Note: the PDK is modified. The flow below ran on ASAP7 with modified .lib files, in which the cells' delays, pin capacitances and power were randomly rescaled. The results are therefore not those of the original ASAP7. The other PDK files (.lef, .gds, wire RC) are unchanged.

### config.mk
export PLATFORM = asap7
export DESIGN_NAME = mem_access_ctrl
export DESIGN_NICKNAME = d
export VERILOG_FILES = /design/src/rtl/mem_access_ctrl.sv
export SDC_FILE = /design/constraint.sdc
export NUM_CORES = 1
export LEC_CHECK = 0
export BUFFER_PORTS_ARGS = -buffer_cell BUFx2_ASAP7_75t_R
export CAP_MARGIN = 40
export CORE_UTILIZATION = 45
export CORNER = TC
export DETAILED_ROUTE_END_ITERATION = 12
export PLACE_DENSITY_LB_ADDON = 0.08
export RECOVER_POWER = 50
export SLEW_MARGIN = 0
export SYNTH_ARGS = -nofsm -noshare
export SYNTH_HDL_FRONTEND = slang
export SYNTH_SLANG_ARGS = --single-unit
export TC_NLDM_LIB_FILES = /design/modified/asap7sc7p5t_AO_RVT_TT_nldm_211120.lib /design/modified/asap7sc7p5t_INVBUF_RVT_TT_nldm_220122.lib /design/modified/asap7sc7p5t_OA_RVT_TT_nldm_211120.lib /design/modified/asap7sc7p5t_SIMPLE_RVT_TT_nldm_211120.lib /design/modified/asap7sc7p5t_SEQ_RVT_TT_nldm_220123.lib
### constraint.sdc
# times in ps, capacitances in fF
create_clock -name clk -period 179 [get_ports clk]
set_input_delay 35.8 -clock clk [delete_from_list [all_inputs] [get_ports clk]]
set_output_delay 35.8 -clock clk [all_outputs]
set_load 1 [all_outputs]
### src/rtl/mem_access_ctrl.sv
// Memory-access sequencer: decodes LD/ST on a rising t2 and runs address setup, a strobe held until mem_rdy, then recovery.
// Best case 3 busy cycles; the strobe stays low for max(MIN_WAIT, mem_rdy wait) capped at TIMEOUT; busy stalls the timing generator.
module mem_access_ctrl #(
  parameter int         IR_W     = 16,
  parameter int         ADDR_W   = 16,
  parameter int         DATA_W   = 8,
  parameter logic [3:0] LD_OP    = 4'b0110,
  parameter logic [3:0] ST_OP    = 4'b0111,
  parameter int         MIN_WAIT = 1,
  parameter int         TIMEOUT  = 15
) (
  input  logic              clk,
  input  logic              rst,
  input  logic              t2,
  input  logic [IR_W-1:0]   ir,
  input  logic [ADDR_W-1:0] addr_in,
  input  logic [DATA_W-1:0] wdata,
  input  logic              mem_rdy,
  input  logic [DATA_W-1:0] mem_din,
  output logic [ADDR_W-1:0] mem_addr,
  output logic [DATA_W-1:0] mem_dout,
  output logic              dout_en,
  output logic              nDRD,
  output logic              nDWR,
  output logic [DATA_W-1:0] rdata,
  output logic              busy,
  output logic              done,
  output logic              err
);

  localparam int CNT_W  = $clog2(TIMEOUT + 1);
  localparam int CNT_W1 = CNT_W + 1;
  // Thresholds expressed as strobe-low cycles, compared against cnt+1.
  localparam logic [CNT_W:0] MIN_LOW  = CNT_W1'(MIN_WAIT);
  localparam logic [CNT_W:0] MAX_LOW  = CNT_W1'(TIMEOUT);

  typedef enum logic [1:0] {
    IDLE    = 2'd0,
    SETUP   = 2'd1,
    ACCESS  = 2'd2,
    RECOVER = 2'd3
  } state_t;

  state_t state;
  state_t nextState;

  logic             t2Q;
  logic             start;
  logic [3:0]       opcode;
  logic             isLd;
  logic             isSt;
  logic             isMemOp;
  logic             opLoad;
  logic [CNT_W-1:0] cnt;
  logic [CNT_W:0]   cntPlusOne;
  logic             accessExit;
  logic             accessTimeout;
  logic             unusedIrBits;

  logic              opLoadNxt;
  logic [CNT_W-1:0]  cntNxt;
  logic [ADDR_W-1:0] memAddrNxt;
  logic [DATA_W-1:0] memDoutNxt;
  logic [DATA_W-1:0] rdataNxt;
  logic              doutEnNxt;
  logic              nDRDNxt;
  logic              nDWRNxt;
  logic              busyNxt;
  logic              doneNxt;
  logic              errNxt;

  assign start   = t2 & ~t2Q;
  assign opcode  = ir[IR_W-1 -: 4];
  assign isLd    = (opcode == LD_OP);
  assign isSt    = (opcode == ST_OP);
  assign isMemOp = isLd | isSt;

  // Operand bits of the instruction are decoded by the datapath, not here.
  assign unusedIrBits = ^ir[IR_W-5:0];

  assign cntPlusOne    = {1'b0, cnt} + 1'b1;
  assign accessExit    = mem_rdy && (cntPlusOne >= MIN_LOW);
  assign accessTimeout = !accessExit && (cntPlusOne == MAX_LOW);

  always_ff @(posedge clk) begin
    if (rst) begin
      state <= IDLE;
      t2Q   <= 1'b0;
    end else begin
      state <= nextState;
      t2Q   <= t2;
    end
  end

  always_comb begin
    nextState = state;
    case (state)
      IDLE:    if (start && isMemOp) nextState = SETUP;
      SETUP:   nextState = ACCESS;
      ACCESS:  if (accessExit || accessTimeout) nextState = RECOVER;
      RECOVER: nextState = IDLE;
      default: nextState = IDLE;
    endcase
  end

  // Next values for the output flops; strobes and pulses default inactive.
  always_comb begin
    opLoadNxt  = opLoad;
    cntNxt     = cnt;
    memAddrNxt = mem_addr;
    memDoutNxt = mem_dout;
    rdataNxt   = rdata;
    errNxt     = err;
    doutEnNxt  = 1'b0;
    nDRDNxt    = 1'b1;
    nDWRNxt    = 1'b1;
    busyNxt    = 1'b0;
    doneNxt    = 1'b0;
    case (state)
      IDLE: begin
        if (start && isMemOp) begin
          opLoadNxt  = isLd;
          memAddrNxt = addr_in;
          memDoutNxt = wdata;
          busyNxt    = 1'b1;
          doutEnNxt  = ~isLd;
        end
      end
      SETUP: begin
        busyNxt   = 1'b1;
        cntNxt    = '0;
        nDRDNxt   = ~opLoad;
        nDWRNxt   = opLoad;
        doutEnNxt = ~opLoad;
      end
      ACCESS: begin
        busyNxt = 1'b1;
        if (accessExit) begin
          doneNxt = 1'b1;
          errNxt  = 1'b0;
          if (opLoad) rdataNxt = mem_din;
        end else if (accessTimeout) begin
          doneNxt = 1'b1;
          errNxt  = 1'b1;
        end else begin
          cntNxt    = cnt + 1'b1;
          nDRDNxt   = ~opLoad;
          nDWRNxt   = opLoad;
          doutEnNxt = ~opLoad;
        end
      end
      RECOVER: begin
      end
      default: begin
      end
    endcase
  end

  always_ff @(posedge clk) begin
    if (rst) begin
      opLoad   <= 1'b0;
      cnt      <= '0;
      mem_addr <= '0;
      mem_dout <= '0;
      rdata    <= '0;
      err      <= 1'b0;
      dout_en  <= 1'b0;
      nDRD     <= 1'b1;
      nDWR     <= 1'b1;
      busy     <= 1'b0;
      done     <= 1'b0;
    end else begin
      opLoad   <= opLoadNxt;
      cnt      <= cntNxt;
      mem_addr <= memAddrNxt;
      mem_dout <= memDoutNxt;
      rdata    <= rdataNxt;
      err      <= errNxt;
      dout_en  <= doutEnNxt;
      nDRD     <= nDRDNxt;
      nDWR     <= nDWRNxt;
      busy     <= busyNxt;
      done     <= doneNxt;
    end
  end

endmodule
### asap7_excerpts/config.mk
# Some lines of asap7/config.mk
# A value set with ?= is a default, which the design's own settings replace.
export DONT_USE_CELLS          = *x1p*_ASAP7* *xp*_ASAP7*
export DONT_USE_CELLS          += SDF* ICG*
export MIN_ROUTING_LAYER       ?= M2
export MIN_CLK_ROUTING_LAYER   ?= M4
export MAX_ROUTING_LAYER       ?= M7
### asap7_excerpts/tech.lef
# Some lines of asap7/lef/asap7_tech_1x_201209.lef
LAYER M1
  TYPE ROUTING ;
  DIRECTION VERTICAL ;
  PITCH 0.036 ;
  WIDTH 0.018 ;
END M1
LAYER M2
  TYPE ROUTING ;
  DIRECTION HORIZONTAL ;
  WIDTH 0.018 ;
  PITCH 0.045 0.036 ;
END M2
LAYER M3
  TYPE ROUTING ;
  DIRECTION VERTICAL ;
  PITCH 0.036 ;
  WIDTH 0.018 ;
END M3
LAYER M4
  TYPE ROUTING ;
  DIRECTION HORIZONTAL ;
  PITCH 0.048 ;
  WIDTH 0.024 ;
END M4
LAYER M5
  TYPE ROUTING ;
  DIRECTION VERTICAL ;
  PITCH 0.048 ;
  WIDTH 0.024 ;
END M5
LAYER M6
  TYPE ROUTING ;
  DIRECTION HORIZONTAL ;
  PITCH 0.064 ;
  WIDTH 0.032 ;
END M6
LAYER M7
  TYPE ROUTING ;
  DIRECTION VERTICAL ;
  PITCH 0.064 ;
  WIDTH 0.032 ;
  TYPE ROUTING ;
  DIRECTION VERTICAL ;
END M7
# Some lines of asap7/lef/asap7sc7p5t_28_R_1x_220121a.lef
SITE asap7sc7p5t
  CLASS CORE ;
  SIZE 0.054 BY 0.270 ;
END asap7sc7p5t
### asap7_excerpts/setRC.tcl
# Some lines of asap7/setRC.tcl
# Resistance in kohm and capacitance in fF, per um of wire. Final timing uses extracted values instead.
set_layer_rc -layer M2 -resistance 4.62311E-02 -capacitance 1.84542E-01
set_layer_rc -layer M3 -resistance 3.63251E-02 -capacitance 1.53955E-01
set_layer_rc -layer M4 -resistance 2.03083E-02 -capacitance 1.89434E-01
set_layer_rc -layer M5 -resistance 1.93005E-02 -capacitance 1.71593E-01
set_layer_rc -layer M6 -resistance 1.18619E-02 -capacitance 1.76146E-01
set_layer_rc -layer M7 -resistance 1.25311E-02 -capacitance 1.47030E-01
set_wire_rc -signal -resistance 3.23151E-02 -capacitance 1.73323E-01
set_wire_rc -clock -resistance 5.13971E-02 -capacitance 1.44549E-01
### asap7_excerpts/modified/cells.lib
/* Modified .lib (not the original ASAP7 values) */
/* Excerpt of the modified library that the flow read. Cells: for some kinds of gate, the type with
   the most instances after synthesis of the first run. Some cells of the worst setup path after
   synthesis of the first run are included. Delay tables are given for some arcs of that path, cut
   to the rows and columns near its slews and loads. Of an arc's conditions, only those that set its
   delay on the path are kept. The other tables are samples, cut to their first index points. All
   files have the units and conditions of the first. Everything else is left out. */
/* /design/modified/asap7sc7p5t_AO_RVT_TT_nldm_211120.lib (modified) */
library (asap7sc7p5t_AO_RVT_TT_nldm_211120) {
  delay_model : table_lookup;
  capacitive_load_unit (1,ff);
  leakage_power_unit : "1pW";
  time_unit : "1ps";
  voltage_unit : "1V";
  nom_voltage : 0.7;
  lu_table_template (delay_template_7x7_x1) {
    variable_1 : input_net_transition;
    variable_2 : total_output_net_capacitance;
  }
  cell (AO32x1_ASAP7_75t_R) {
    area : 0.11664;
    leakage_power () {
      value : 116.569;
    }
    pin (Y) {
      direction : output;
      function : "(A1 * A2 * A3) + (B1 * B2)";
      timing () {
        related_pin : "A1";
        timing_sense : positive_unate;
        timing_type : combinational;
        cell_rise (delay_template_7x7_x1) {
          index_1 ("5, 10, 20");
          index_2 ("0.72, 1.44");
          values ( \
            "16.091, 18.7597", \
            "17.0314, 19.7392", \
            "19.2624, 21.963" \
          );
        }
      }
    }
    pin (A1) {
      direction : input;
      capacitance : 0.416991;
    }
    pin (A2) {
      direction : input;
      capacitance : 0.346004;
    }
    pin (A3) {
      direction : input;
      capacitance : 0.386221;
    }
    pin (B1) {
      direction : input;
      capacitance : 0.367732;
    }
    pin (B2) {
      direction : input;
      capacitance : 0.33294;
    }
  }
}
/* /design/modified/asap7sc7p5t_INVBUF_RVT_TT_nldm_220122.lib (modified) */
library (asap7sc7p5t_INVBUF_RVT_TT_nldm_211120) {
  lu_table_template (delay_template_7x7_x1) {
    variable_1 : input_net_transition;
    variable_2 : total_output_net_capacitance;
  }
  cell (BUFx12f_ASAP7_75t_R) {
    area : 0.26244;
    pin (Y) {
      direction : output;
      function : "A";
      timing () {
        related_pin : "A";
        timing_sense : positive_unate;
        timing_type : combinational;
        cell_fall (delay_template_7x7_x1) {
          index_1 ("10, 20, 40");
          index_2 ("5.76, 11.52");
          values ( \
            "15.4032, 17.4151", \
            "18.3791, 20.3836", \
            "23.4505, 25.5212" \
          );
        }
      }
    }
    pin (A) {
      direction : input;
      capacitance : 1.99145;
    }
  }
  cell (BUFx2_ASAP7_75t_R) {
    area : 0.0729;
    leakage_power () {
      value : 80.4913;
    }
    pin (Y) {
      direction : output;
      function : "A";
    }
    pin (A) {
      direction : input;
      capacitance : 0.454137;
    }
  }
  cell (BUFx6f_ASAP7_75t_R) {
    area : 0.1458;
    pin (Y) {
      direction : output;
      function : "A";
      timing () {
        related_pin : "A";
        timing_sense : positive_unate;
        timing_type : combinational;
        cell_rise (delay_template_7x7_x1) {
          index_1 ("10, 20");
          index_2 ("2.88, 5.76, 11.52");
          values ( \
            "13.9569, 16.0109, 19.6307", \
            "16.7667, 18.8124, 22.4171" \
          );
        }
      }
    }
    pin (A) {
      direction : input;
      capacitance : 1.02244;
    }
  }
  cell (INVx1_ASAP7_75t_R) {
    area : 0.04374;
    leakage_power () {
      value : 33.2532;
    }
    pin (Y) {
      direction : output;
      function : "!A";
      timing () {
        related_pin : "A";
        timing_sense : negative_unate;
        timing_type : combinational;
        cell_rise (delay_template_7x7_x1) {
          index_1 ("5, 10, 20");
          index_2 ("0.72, 1.44, 2.88");
          values ( \
            "6.69994, 9.54601, 15.1082", \
            "8.43838, 11.2674, 16.7935", \
            "11.2454, 14.8105, 20.5297" \
          );
        }
      }
    }
    pin (A) {
      direction : input;
      capacitance : 0.669522;
    }
  }
}
/* /design/modified/asap7sc7p5t_OA_RVT_TT_nldm_211120.lib (modified) */
library (asap7sc7p5t_OA_RVT_TT_nldm_211120) {
  lu_table_template (delay_template_7x7_x1) {
    variable_1 : input_net_transition;
    variable_2 : total_output_net_capacitance;
  }
  power_lut_template (power_template_7x7_x1) {
    variable_1 : input_transition_time;
    variable_2 : total_output_net_capacitance;
  }
  cell (OA211x2_ASAP7_75t_R) {
    area : 0.11664;
    leakage_power () {
      value : 141.017;
    }
    pin (Y) {
      direction : output;
      function : "(A1 * B * C) + (A2 * B * C)";
      timing () {
        related_pin : "B";
        timing_sense : positive_unate;
        timing_type : combinational;
        when : "(A1 * !A2 * C)";
        cell_rise (delay_template_7x7_x1) {
          index_1 ("10, 20, 40");
          index_2 ("1.44, 2.88");
          values ( \
            "21.1197, 24.2262", \
            "22.9136, 26.0186", \
            "26.4564, 29.5042" \
          );
        }
      }
      internal_power () {
        related_pin : "C";
        when : "(!A1 * A2 * B)";
        rise_power (power_template_7x7_x1) {
          index_1 ("5, 10, 20");
          index_2 ("1.44, 2.88");
          values ( \
            "0.12954, 0.133795", \
            "0.128183, 0.132534", \
            "0.127217, 0.131234" \
          );
        }
      }
    }
    pin (A1) {
      direction : input;
      capacitance : 0.492973;
    }
    pin (A2) {
      direction : input;
      capacitance : 0.522077;
    }
    pin (B) {
      direction : input;
      capacitance : 0.39775;
    }
    pin (C) {
      direction : input;
      capacitance : 0.408499;
    }
  }
}
/* /design/modified/asap7sc7p5t_SIMPLE_RVT_TT_nldm_211120.lib (modified) */
library (asap7sc7p5t_SIMPLE_RVT_TT_nldm_211120) {
  lu_table_template (delay_template_7x7_x1) {
    variable_1 : input_net_transition;
    variable_2 : total_output_net_capacitance;
  }
  power_lut_template (power_template_7x7_x1) {
    variable_1 : input_transition_time;
    variable_2 : total_output_net_capacitance;
  }
  cell (AND3x1_ASAP7_75t_R) {
    area : 0.08748;
    leakage_power () {
      value : 87.6612;
    }
    pin (Y) {
      direction : output;
      function : "(A * B * C)";
      timing () {
        related_pin : "A";
        timing_sense : positive_unate;
        timing_type : combinational;
        cell_rise (delay_template_7x7_x1) {
          index_1 ("5, 10");
          index_2 ("0.72, 1.44, 2.88");
          values ( \
            "16.2084, 19.0073, 23.7941", \
            "17.1673, 20.0012, 24.733" \
          );
        }
      }
    }
    pin (A) {
      direction : input;
      capacitance : 0.483599;
    }
    pin (B) {
      direction : input;
      capacitance : 0.453472;
    }
    pin (C) {
      direction : input;
      capacitance : 0.452878;
    }
  }
  cell (NAND2x1_ASAP7_75t_R) {
    area : 0.08748;
    leakage_power () {
      value : 66.6019;
    }
    pin (Y) {
      direction : output;
      function : "(!A) + (!B)";
      internal_power () {
        related_pin : "B";
        rise_power (power_template_7x7_x1) {
          index_1 ("5, 10");
          index_2 ("0.72, 1.44, 2.88");
          values ( \
            "0.114398, 0.118949, 0.122634", \
            "0.109898, 0.113463, 0.117587" \
          );
        }
      }
    }
    pin (A) {
      direction : input;
      capacitance : 1.0892;
    }
    pin (B) {
      direction : input;
      capacitance : 1.08936;
    }
  }
  cell (NAND2x2_ASAP7_75t_R) {
    area : 0.1458;
    pin (Y) {
      direction : output;
      function : "(!A) + (!B)";
      timing () {
        related_pin : "B";
        timing_sense : negative_unate;
        timing_type : combinational;
        cell_fall (delay_template_7x7_x1) {
          index_1 ("10, 20");
          index_2 ("1.44, 2.88, 5.76");
          values ( \
            "7.61774, 9.63166, 13.5075", \
            "9.53736, 12.2126, 16.4507" \
          );
        }
      }
    }
    pin (A) {
      direction : input;
      capacitance : 2.11425;
    }
    pin (B) {
      direction : input;
      capacitance : 2.24347;
    }
  }
  cell (NOR2x1_ASAP7_75t_R) {
    area : 0.08748;
    leakage_power () {
      value : 92.731;
    }
    pin (Y) {
      direction : output;
      function : "(!A * !B)";
      timing () {
        related_pin : "A";
        timing_sense : negative_unate;
        timing_type : combinational;
        cell_rise (delay_template_7x7_x1) {
          index_1 ("5, 10, 20");
          index_2 ("0.72, 1.44, 2.88");
          values ( \
            "8.9263, 11.6247, 16.9406", \
            "10.3724, 13.0921, 18.4357", \
            "12.6685, 15.6948, 21.067" \
          );
        }
      }
    }
    pin (A) {
      direction : input;
      capacitance : 0.86117;
    }
    pin (B) {
      direction : input;
      capacitance : 0.874775;
    }
  }
  cell (OR4x1_ASAP7_75t_R) {
    area : 0.10206;
    leakage_power () {
      value : 58.6258;
    }
    pin (Y) {
      direction : output;
      function : "(A) + (B) + (C) + (D)";
      timing () {
        related_pin : "D";
        timing_sense : positive_unate;
        timing_type : combinational;
        cell_fall (delay_template_7x7_x1) {
          index_1 ("5, 10, 20");
          index_2 ("0.72, 1.44");
          values ( \
            "31.1729, 34.6331", \
            "32.0319, 35.4814", \
            "33.6166, 37.0839" \
          );
        }
      }
    }
    pin (A) {
      direction : input;
      capacitance : 0.61406;
    }
    pin (B) {
      direction : input;
      capacitance : 0.568411;
    }
    pin (C) {
      direction : input;
      capacitance : 0.56421;
    }
    pin (D) {
      direction : input;
      capacitance : 0.584249;
    }
  }
}
/* /design/modified/asap7sc7p5t_SEQ_RVT_TT_nldm_220123.lib (modified) */
library (asap7sc7p5t_SEQ_RVT_TT_nldm_220123) {
  lu_table_template (delay_template_7x7) {
    variable_1 : input_net_transition;
    variable_2 : total_output_net_capacitance;
  }
  power_lut_template (passive_power_template_7x1) {
    variable_1 : input_transition_time;
  }
  cell (DFFHQNx1_ASAP7_75t_R) {
    area : 0.2916;
    leakage_power () {
      value : 124.058;
    }
    pin (QN) {
      direction : output;
      function : "IQN";
      timing () {
        related_pin : "CLK";
        timing_sense : non_unate;
        timing_type : rising_edge;
        cell_rise (delay_template_7x7) {
          index_1 ("5, 10");
          index_2 ("0.72, 1.44");
          values ( \
            "37.5085, 41.4068", \
            "38.889, 42.7918" \
          );
        }
      }
    }
    pin (CLK) {
      direction : input;
      capacitance : 0.375041;
      internal_power () {
        when : "(!D * !QN)";
        fall_power (passive_power_template_7x1) {
          index_1 ("5, 10, 20");
          values ( \
            "0.510715, 0.50766, 0.50241" \
          );
        }
      }
    }
    pin (D) {
      direction : input;
      capacitance : 0.441469;
    }
    ff (IQN,IQNN) {
      clocked_on : "CLK";
      next_state : "!D";
    }
  }
}
(results with the modified .lib)
# Word-level counts from Yosys, hierarchy flattened
# Index checks and enable logic that the tools add are counted.
# totals
input_bits	52
output_inout_bits	38
wordCells	69
register_bits	46
# classes
n_lt_le_gt_ge	1
bitwise	6
n_eq_ne	10
n_addsub	2
muxes	22
reduce_logical	15
# ops
cell	count
1-bit two-way mux	12
4-bit by 3-bit == test with 1-bit output, second input constant	2
4-bit two-way mux	2
2-bit inequality test, second input constant	4
2-bit one-hot mux with 4 select lines	1
4-bit one-hot mux with 2 select lines	1
1-bit one-hot mux with 2 select lines	3
2-bit AND reduction	3
3-bit AND reduction	2
4-bit by 1-bit adder with 5-bit output, second input constant	1
5-bit by 4-bit == test with 1-bit output, second input constant	1
5-bit by 1-bit greater-or-equal comparator with 1-bit output, second input constant	1
4-bit by 1-bit adder with 4-bit output, second input constant	1
2-bit == test, second input constant	2
2-bit two-way mux	2
1-bit inverter	4
2-bit nonzero test	2
2-bit OR reduction	2
1-bit logical AND	3
1-bit one-hot mux with 3 select lines	1
2-bit by 1-bit == test with 1-bit output, second input constant	1
2-bit logical NOT	1
1-bit bitwise AND	1
1-bit logical NOT	1
other kinds (2)	2

# Logic depth before layout (Yosys ltp)
# Gate-level depths: netlist of the first run.
# depth
word_depth	8
mapped_depth	7
depth_no_buf	4

# Worst setup path after synthesis of the first run
# Ideal clock, no wire load.
# synth_path
kind	reg2reg
startpoint	register state[0]
endpoint	register mem_addr[10]
slack_ps	4.7
path_stages_with_launch	8
required_time_ps	166.5
period_less_slack_ps	174.3
arrival_ps	161.8
n_path_buf	3
setup_ps	12.5
cell_sequence	DFFHQNx1 > BUFx6f > NAND2x2 > OR4x1 > BUFx6f > BUFx12f > NAND2x1 > OA211x2
# synth_via
elab_chain_cells	2
# synth_lines
element	line	source
from (decl)	44	state_t state;
from (signal assigned)	90	state <= nextState;
2-bit logical NOT	119	case (state)
2-bit AND reduction (no line)	--	
to (signal assigned)	175	mem_addr <= memAddrNxt;
to (decl)	20	output logic [ADDR_W-1:0] mem_addr,
# Every way passes these cells.
# A chain may end at the register's enable or synchronous reset.

# Final worst setup path of the first run
# Same ends and word-level chain as after synthesis.

# Cells and area after synthesis of the first run, for the excerpt's cell types
# synth_cells_by_type
cell_type	count	total_area_um2
INVx1	47	2.056
DFFHQNx1	46	13.414
NAND2x1	36	3.149
OA211x2	35	4.082
BUFx2	9	0.656
OR4x1	7	0.714
NOR2x1	6	0.525
BUFx6f	5	0.729
AND3x1	5	0.437
BUFx12f	3	0.787
AO32x1	3	0.350
NAND2x2	1	0.146
types not in the excerpt (12)	21	2.260
all cells	224	29.306

# Cell delays on the worst setup path before layout of the first run
# Ideal clock, no wire load.
# synth_path_start
kind	reg2reg
launch_clock_arrival_ps	0.0
# synth_path_arcs
cell_type	pins	edges	input_slew_ps	load_cap_fF	cell_delay_ps	out_arrival_ps
DFFHQNx1	CLK -> QN	rise -> rise	0.0	1.02	37.8	37.8
BUFx6f	A -> Y	rise -> rise	16.6	7.26	18.8	56.6
NAND2x2	B -> Y	rise -> fall	12.8	1.17	7.7	64.3
OR4x1	D -> Y	fall -> fall	8.2	1.02	33.2	97.5
BUFx6f	A -> Y	fall -> fall	13.8	7.63	19.1	116.6
BUFx12f	A -> Y	fall -> fall	11.4	10.89	17.6	134.2
NAND2x1	B -> Y	fall -> rise	10.1	0.40	8.1	142.3
OA211x2	B -> Y	rise -> rise	12.5	0.44	19.4	161.8
# synth_path_end
arrival_ps	161.8
required_time_ps	166.5
slack_ps	4.7

(results with the modified .lib)
==> results.yml, run 1 <==
outcome:
  outcome: "finished with violations"
  violations: "negative setup slack"
pwr:
  ir_drop_mv: 2.776
  p_leak_uw: 0.02607
  p_per_area_nw_per_um2: 12300
setup_path:
  r2r_start: "state[0]"
  reg2reg_depth: 6
  cp_max_fo: 8
  endpoint_kind: "flop"
  arrival_ps: 213
  ff2ff_setup_slack_ps: -0.6
  crit_path_start_kind: "flop"
  critPathKind: "reg2reg"
  crit_required_ps: 212
  r2r_end: "mem_addr[10]"
timing:
  whs_ps: 6.989
  fin_ws_ps: -0.5722
  slew_viol_final: 0
  slew_headroom_pct: 82.75
  final.min_clock_period_ps: 179.6
  final-setup-viol-count: 6
  finalCritPeriodShare_pct: 100.3
  skew_ps: 4.048
  tightest_slew_ps: 55.21
  rsz0062_at_grt: "yes"
  hold_viol: 0
  fmax_mhz: 5569
grt:
  grtUsageTotal_pct: 6.752
  grt_pass1_wl_um: 880
  grt_max_degree: 29
  grt_remaining_overflow: 0
  grt_pass1_vias: 2091
floorplanning:
  io_pins: 90
  start_util_pct: 46.83
  fp.dieW_um: 10.07
  dieHeight_um: 10.07
  dieArea_sq_um: 101.4
  rows: 29
  core_area_sq_um: 62.58
cts:
  cts_tree: "done"
  clockBufferDepth: 2
  root_buffer: "BUFx2"
  clkTransAtPathRegs_ps: 29
  htreeDepth: 2
  cts_sinks: 46
  clk_latency_ps: 43
  numCtsBuffers: 5
place:
  io_buffers: 77
  dpl.hpwl_um: 404.2
  dp_worst_setup_slack_ps: -1.770
  gp_congestion: 0.5034
  dp_cells: 357
  placedInstanceArea_sq_um: 36.16
detailed_routing:
  post_drt_wl_per_cell_um: 1.503
  post_drt_via_cell_ratio: 5.726
  vias: 2130
  wirelength_um: 559
  top_layer: "M5"
  wl_m2_um: 211
  dr_wl_m3_um: 240
  drtIter0Drc: 22
  drt.antenna.violating_nets: 0
  first_pass_iters: 3
  drc: 0
  wl_m4_um: 57
hold_path:
  hold_class: "in2reg"
  hold_end: "state[1]"
  hold_depth: 2
  hp-start: "rst"
finish:
  area_delta_synth_final_pct: 30.30
  stdcell_count: 372
  drive_above_1_share_pct: 51.27
  nNetsFinal: 365
  antenna_cells: 0
  fin_area_sq_um: 38.19
  final_util_pct: 61.02
  fillers: 362
logic_synthesis:
  yosysTopAreaCellShare_pct: 45.77
  ys_ff_latch: 46
  synth_area_leaders: "DFFHQNx1 (46%), OA211x2 (14%), NAND2x1 (11%)"
  yosysMostFrequentCell: "INVx1"
  synth_area_leader_cell: "DFFHQNx1"
  syn_avg_cell_area_sq_um: 0.1308
  synth_cell_types: 24
  synth-main-ff-cell: "DFFHQNx1"
  synth_seq_area_share_pct: 45.77
  ys_async_sr_fraction_pct: 0
  synthTopCellsByCount: "INVx1 (47), DFFHQNx1 (46), NAND2x1 (36), OA211x2 (35), BUFx2 (9)"
  synth_area_sq_um: 29.31
  synthCells: 224
  yosys_warnings: 1
  synthesis.nets: 276
flow_run:
  cap_violations: 0
-- layout make-up --
type | count | area [sq um] | area share (%)
inverter | 48 | 2.129 | 5.575
clock buffer | 8 | 0.8165 | 2.138
multi-input combinational | 111 | 11.72 | 30.70
timing repair buffer | 101 | 8.413 | 22.03
tap | 58 | 1.691 | 4.429
sequential | 46 | 13.41 | 35.13
-- per-stage QoR --
step | total power, uW | TNS (ps)
floorplan | 325.6 | 0
global placement | 346.5 | -13.63
detailed placement | 346.6 | -12.52
CTS | 473.7 | 0
global route | 487.2 | -107.6
finish | 469.7 | -1.292
-- worst max-delay path: stages, from the launching register on --
cell and delay (ps):
DFFHQNx1 56, NAND2x2 11, OR4x1 33, BUFx6f 20, BUFx12f 18, NAND2x1 10
OA211x2 20
-- repair_timing --
action / CTS / global route
gates cloned: 2 / 1
setup buffers: 2 / 1
hold buffers: 0 / 1
hold endpoints to repair: 0 / 1
gates resized for setup: 3 / 7
setup endpoints to repair: 23 / 30
pin swaps: 1 / 13
-- cell usage in the layout, fill, tap and decap left out, types with 4 or more instances in the layout --
| cell type | count |
|---|---|
| DFFHQNx1 | 46 |
| BUFx6f | 7 |
| OR4x1 | 7 |
| OA211x2 | 35 |
| NAND2x2 | 6 |
| INVx1 | 47 |
| NOR2x1 | 6 |
| AND3x1 | 5 |
| NAND2x1 | 31 |
| BUFx2 | 88 |
| BUFx3 | 9 |
| OA21x2 | 4 |
| AND2x2 | 4 |
-- state kept, by name (all words and copies together) (netlist names) --
register / flops
mem_addr: 16
mem_dout: 8
rdata: 8
cnt: 4
state: 2
busy: 1
done: 1
dout_en: 1
err: 1
nDRD: 1
nDWR: 1
opLoad: 1
t2Q: 1
-- worst max-delay path by stage --
stage	from	endpoint	slack, ps	cells past startpoint
after CTS	state[0]	mem_addr[8]	0.3	6
after global routing	state[0]	rdata[1]	-5	6
after global placement	ir[14]	mem_dout[1]	-2	7
final	state[0]	mem_addr[10]	-0.6	6
after floorplan	state[0]	mem_addr[10]	5	7
after detailed placement	ir[14]	mem_dout[1]	-2	7
-- power by group --
group	internal (uW)	switching, uW	leakage (uW)
clock network	53.2	78.7	0.000563
registers	278	5.68	0.00546
logic	26.9	26.7	0.0201
-- layer usage --
layer	up-vias	track usage, %
M1	895	-
M2	1048	14.15
M3	135	12.16
M4	52	3.163
M5	0	3.888
M6	0	0
M7	-	0
-- cells by family (layout without fill, tap and decap cells) --
| kind of cell | count (synthesis) | count (layout) | synth area share [%] |
|---|---|---|---|
| buffers and inverters | 67 | 157 | 15.22 |
| DFF | 46 | 46 | 45.77 |
| AOI/OAI and AO/OA | 47 | 47 | 18.81 |
| and+or+nand+nor | 64 | 64 | 20.20 |
Note: power is estimated with default switching activity, not from simulation.
==> run 2: changes to the inputs <==
- ABC_CLOCK_PERIOD_IN_PS: default -> 179
- CTS_CLUSTER_SIZE: default -> 10
- TNS_END_PERCENT: default -> 1
(results with the modified .lib)
==> results.yml, run 2 (synthesized netlist as in run 1, its figures left out) <==
cts:
  clk_latency_ps: 43
  numCtsBuffers: 5
  cts_sinks: 46
  clkTransAtPathRegs_ps: 29
  cts_tree: "done"
  clockBufferDepth: 2
  htreeDepth: 2
  root_buffer: "BUFx2"
setup_path:
  cp_slowest_cell: "DFFHQNx1"
  crit_path_start_kind: "flop"
  worst-path-buf-inv: 2
  cp_max_fo: 8
  crit_chain: "NAND2x2 -> OR4x1 -> BUFx6f -> BUFx6f -> NAND2x1 -> OA211x2"
  crit_path_frequent_cell: "BUFx6f"
  arrival_ps: 213
  critPathMaxStageDelay_ps: 55
  crit_required_ps: 213
  cp.depth: 6
  reg2reg_depth: 6
  ff2ff_setup_slack_ps: 0.2
  endpoint_kind: "flop"
  cpLargestDelayFamily: "flip-flops"
  critPathKind: "reg2reg"
pwr:
  p_per_area_nw_per_um2: 12390
  power.total_uw: 469.0
  p_leak_uw: 0.02566
  ir_drop_mv: 2.760
finish:
  mostFrequentLayoutCells: "BUFx2 (86), INVx1 (47), DFFHQNx1 (46)"
  fillers: 363
  largest_reg_flops: 16
  nNetsFinal: 365
  antenna_cells: 0
  top_regs: "mem_addr: 16 flops, mem_dout: 8 flops, rdata: 8 flops"
  area_delta_synth_final_pct: 29.15
  drive_above_1_share_pct: 49.68
  layout_commonest_cell: "BUFx2"
  largest_register: "mem_addr"
hold_path:
  hold_class: "in2reg"
  hold_depth: 2
outcome:
  outcome: "finished clean"
timing:
  rsz0062_at_grt: "yes"
  fmax_mhz: 5592
  slew_headroom_pct: 82.53
  setup_tns_ps: 0
  final.min_clock_period_ps: 178.8
  finalCritPeriodShare_pct: 99.90
  skew_ps: 3.667
  slew_viol_final: 0
  hold_viol: 0
  final-setup-viol-count: 0
  tightest_slew_ps: 55.91
floorplanning:
  io_pins: 90
  dieHeight_um: 10.07
  core_area_sq_um: 62.58
  dieArea_sq_um: 101.4
  fp.dieW_um: 10.07
  start_util_pct: 46.83
  rows: 29
flow_run:
  cap_violations: 0
place:
  io_buffers: 77
  gp_congestion: 0.5034
  dpl.hpwl_um: 404.2
grt:
  grt_max_degree: 29
  grt_pass1_wl_um: 878
  grt_remaining_overflow: 0
  grt_pass1_vias: 2089
  grtUsageTotal_pct: 6.737
detailed_routing:
  drt.antenna.violating_nets: 0
  wirelength_um: 556
  drtIter0Drc: 37
  post_drt_wl_per_cell_um: 1.495
  drc: 0
  first_pass_iters: 3
  vias: 2138
  post_drt_via_cell_ratio: 5.747
run 2: changes by cell type in the layout (fill, tap and decap cells not counted):
cell	previous run	this run
BUFx2	88	86
INVx3	1	0
BUFx3	9	12
BUFx6f	7	6
NAND2x1	31	36
INVx2	0	1
NAND2x2	6	1
run 2: per-layer routing:
layer | up-vias | global-route usage, % | wire, um
M1 | 895 | - | -
M2 | 1059 | 14.19 | 217
M3 | 132 | 12.07 | 235
M4 | 52 | 3.163 | 55
M5 | 0 | 3.888 | 48
M6 | 0 | 0 | 0
M7 | - | 0 | 0
run 2: cell type report:
type / count / area, sq um / area share [%]
inverters: 48 / 2.114 / 5.586
repair buffers: 101 / 8.384 / 22.15
multi-input cells: 111 / 11.43 / 30.20
clock buffers: 8 / 0.8165 / 2.157
well taps: 58 / 1.691 / 4.468
flip-flops and latches: 46 / 13.41 / 35.44
run 2: stage by stage:
step / hold slack [ps] / instance area [sq um] / worst slack (ps) / util [%] / std cells
after floorplan: 39.23 / 29.31 / 4.738 / - / 224
after global placement: 54.18 / 36.16 / -1.944 / 57.78 / 357
after detailed placement: 54.49 / 36.16 / -1.770 / 57.78 / 357
after CTS: 2.132 / 37.53 / -1.018 / 59.97 / 368
after global routing: 3.255 / 37.85 / -4.808 / 60.48 / 372
final: 6.962 / 37.85 / 0.1867 / 60.48 / 372
run 2: final timing paths:
path              startpoint          end
hold / removal           rst     state[1]
setup / recovery    state[0]  mem_dout[0]
setup reg to reg    state[0]  mem_dout[0]
hold reg to reg       cnt[2]       cnt[2]
run 2: timing repair:
item	in CTS	in global routing
endpoints found under the hold margin	0	1
gates resized for setup	3	0
pin swaps	1	1
hold buffers	0	1
setup endpoints to repair	23	30
cloned	2	1
setup buffers	1	2
run 2: power breakdown:
part	switching (uW)	total [uW]	leakage (uW)	internal, uW
combinational	26.4	53.1	0.0196	26.7
sequential	5.38	284	0.00546	278
clock	78.9	132	0.000563	53.2
total	111	469	0.0257	358
==> run 3: changes to the inputs <==
- BUFFER_PORTS_ARGS: -buffer_cell BUFx2_ASAP7_75t_R -> default
- CORE_ASPECT_RATIO: default -> 1.75
- CORE_UTILIZATION: 45 -> 56
- DONT_BUFFER_PORTS: default -> 1
(results with the modified .lib)
==> results.yml, run 3 (synthesized netlist as in run 1, its figures left out) <==
grt:
  grtUsageTotal_pct: 7.938
  grt_pass1_vias: 2008
  grt_remaining_overflow: 0
  grt_pass1_wl_um: 898
  grt_max_degree: 19
timing:
  fin_ws_ps: 0.8972
  finalCritPeriodShare_pct: 99.50
  slew_viol_final: 0
  skew_ps: 4.634
  rsz0062_at_grt: "yes"
  tightest_slew_ps: 53.34
  slew_headroom_pct: 83.33
  whs_ps: 4.244
  final.min_clock_period_ps: 178.1
  fmax_mhz: 5615
  final-setup-viol-count: 0
  hold_viol: 0
setup_path:
  cpLargestDelayFamily: "simple AND/OR/NAND/NOR gates"
  critPathKind: "reg2reg"
  worst-path-buf-inv: 1
  crit_chain: "NAND3x1 -> OR4x2 -> BUFx3 -> OR4x1 -> OAI21x1"
  crit_path_start_kind: "flop"
  critPathMaxStageDelay_ps: 50
  endpoint_kind: "flop"
  cp_max_fo: 6
  cp_slowest_cell: "OR4x2"
  crit_required_ps: 215
  arrival_ps: 214
place:
  placedInstanceArea_sq_um: 30.22
  dpl.hpwl_um: 406.9
  dp_worst_setup_slack_ps: -3.286
  io_buffers: 0
  gp_congestion: 0.5183
  dp_cells: 287
floorplanning:
  rows: 35
  fp.dieW_um: 7.468
  dieHeight_um: 11.57
  io_pins: 90
  start_util_pct: 57.43
  dieArea_sq_um: 86.40
  core_area_sq_um: 51.03
cts:
  clk_latency_ps: 44
  root_buffer: "BUFx2"
  numCtsBuffers: 5
  clockBufferDepth: 2
  cts_tree: "done"
  clkTransAtPathRegs_ps: 29
  cts_sinks: 46
  htreeDepth: 2
finish:
  fin_area_sq_um: 34.26
  largest_reg_flops: 16
  drive_above_1_share_pct: 41.42
  mostFrequentLayoutCells: "INVx1 (47), DFFHQNx1 (46), BUFx2 (45)"
  nNetsFinal: 319
  stdcell_count: 338
  antenna_cells: 0
  top_regs: "mem_addr: 16 flops, mem_dout: 8 flops, rdata: 8 flops"
  area_delta_synth_final_pct: 16.91
  layout_commonest_cell: "INVx1"
  largest_register: "mem_addr"
detailed_routing:
  post_drt_wl_per_cell_um: 1.731
  vias: 2012
  drt.antenna.violating_nets: 0
  wirelength_um: 585
  post_drt_via_cell_ratio: 5.953
  first_pass_iters: 4
  drc: 0
  drtIter0Drc: 46
outcome:
  outcome: "finished clean"
hold_path:
  hold_class: "in2reg"
flow_run:
  cap_violations: 0
pwr:
  p_leak_uw: 0.02143
  ir_drop_mv: 7.947
  power.total_uw: 451.7
  p_per_area_nw_per_um2: 13180
## run 3: path summary, 6_finish.rpt
| kind | slack (ps) | cells after the start | end | start |
|---|---|---|---|---|
| max | 0.9 | 5 | dout_en | t2Q |
| min | 4 | 2 | state[0] | ir[15] |
| max reg2reg | 0.9 | 5 | dout_en | t2Q |
| min reg2reg | 58 | 2 | busy | state[0] |
## run 3: final cells by class
class                   instances  area [sq um]
fillers                       249         16.77
flip-flops and latches         46         13.41
multi-input cells             111         11.45
repair buffers                 55         4.534
inverters                      48         2.114
well taps                      70         2.041
clock buffers                   6        0.5686
clock inverters                 2        0.1458
## run 3: timing repair
item                                    CTS  global route
setup buffers                             1             1
gates resized for setup                   1             3
endpoints found under the hold margin    37             3
hold buffers                             34             3
pin swaps                                 1             4
cloned                                    1             3
endpoints found under the setup margin   16            34
## run 3: report_power, final
part | switching (uW) | total [uW] | internal [uW]
Combinational | 24.1 | 44.9 | 20.7
Sequential | 5.47 | 284 | 278
Clock | 84.3 | 123 | 38.9
Total | 114 | 452 | 338
## run 3: metrics by stage
step / utilization [%] / setup TNS [ps]
finish: 67.14 / 0
global route: 67.14 / -89.80
CTS: 65.97 / 0
detailed placement: 59.23 / -37.30
global placement: 59.23 / -28.65
floorplan: - / 0
## run 3: routing by layer
layer	part of all wire [%]	GRT usage, %	wire, um	vias up
M2	34	15.25	196	1029
M6	0	0	0	0
M4	7.5	2.197	44	49
M5	8.4	4.545	49	0
M1	-	-	-	803
M7	0	0	0	-
M3	50	16.74	293	131
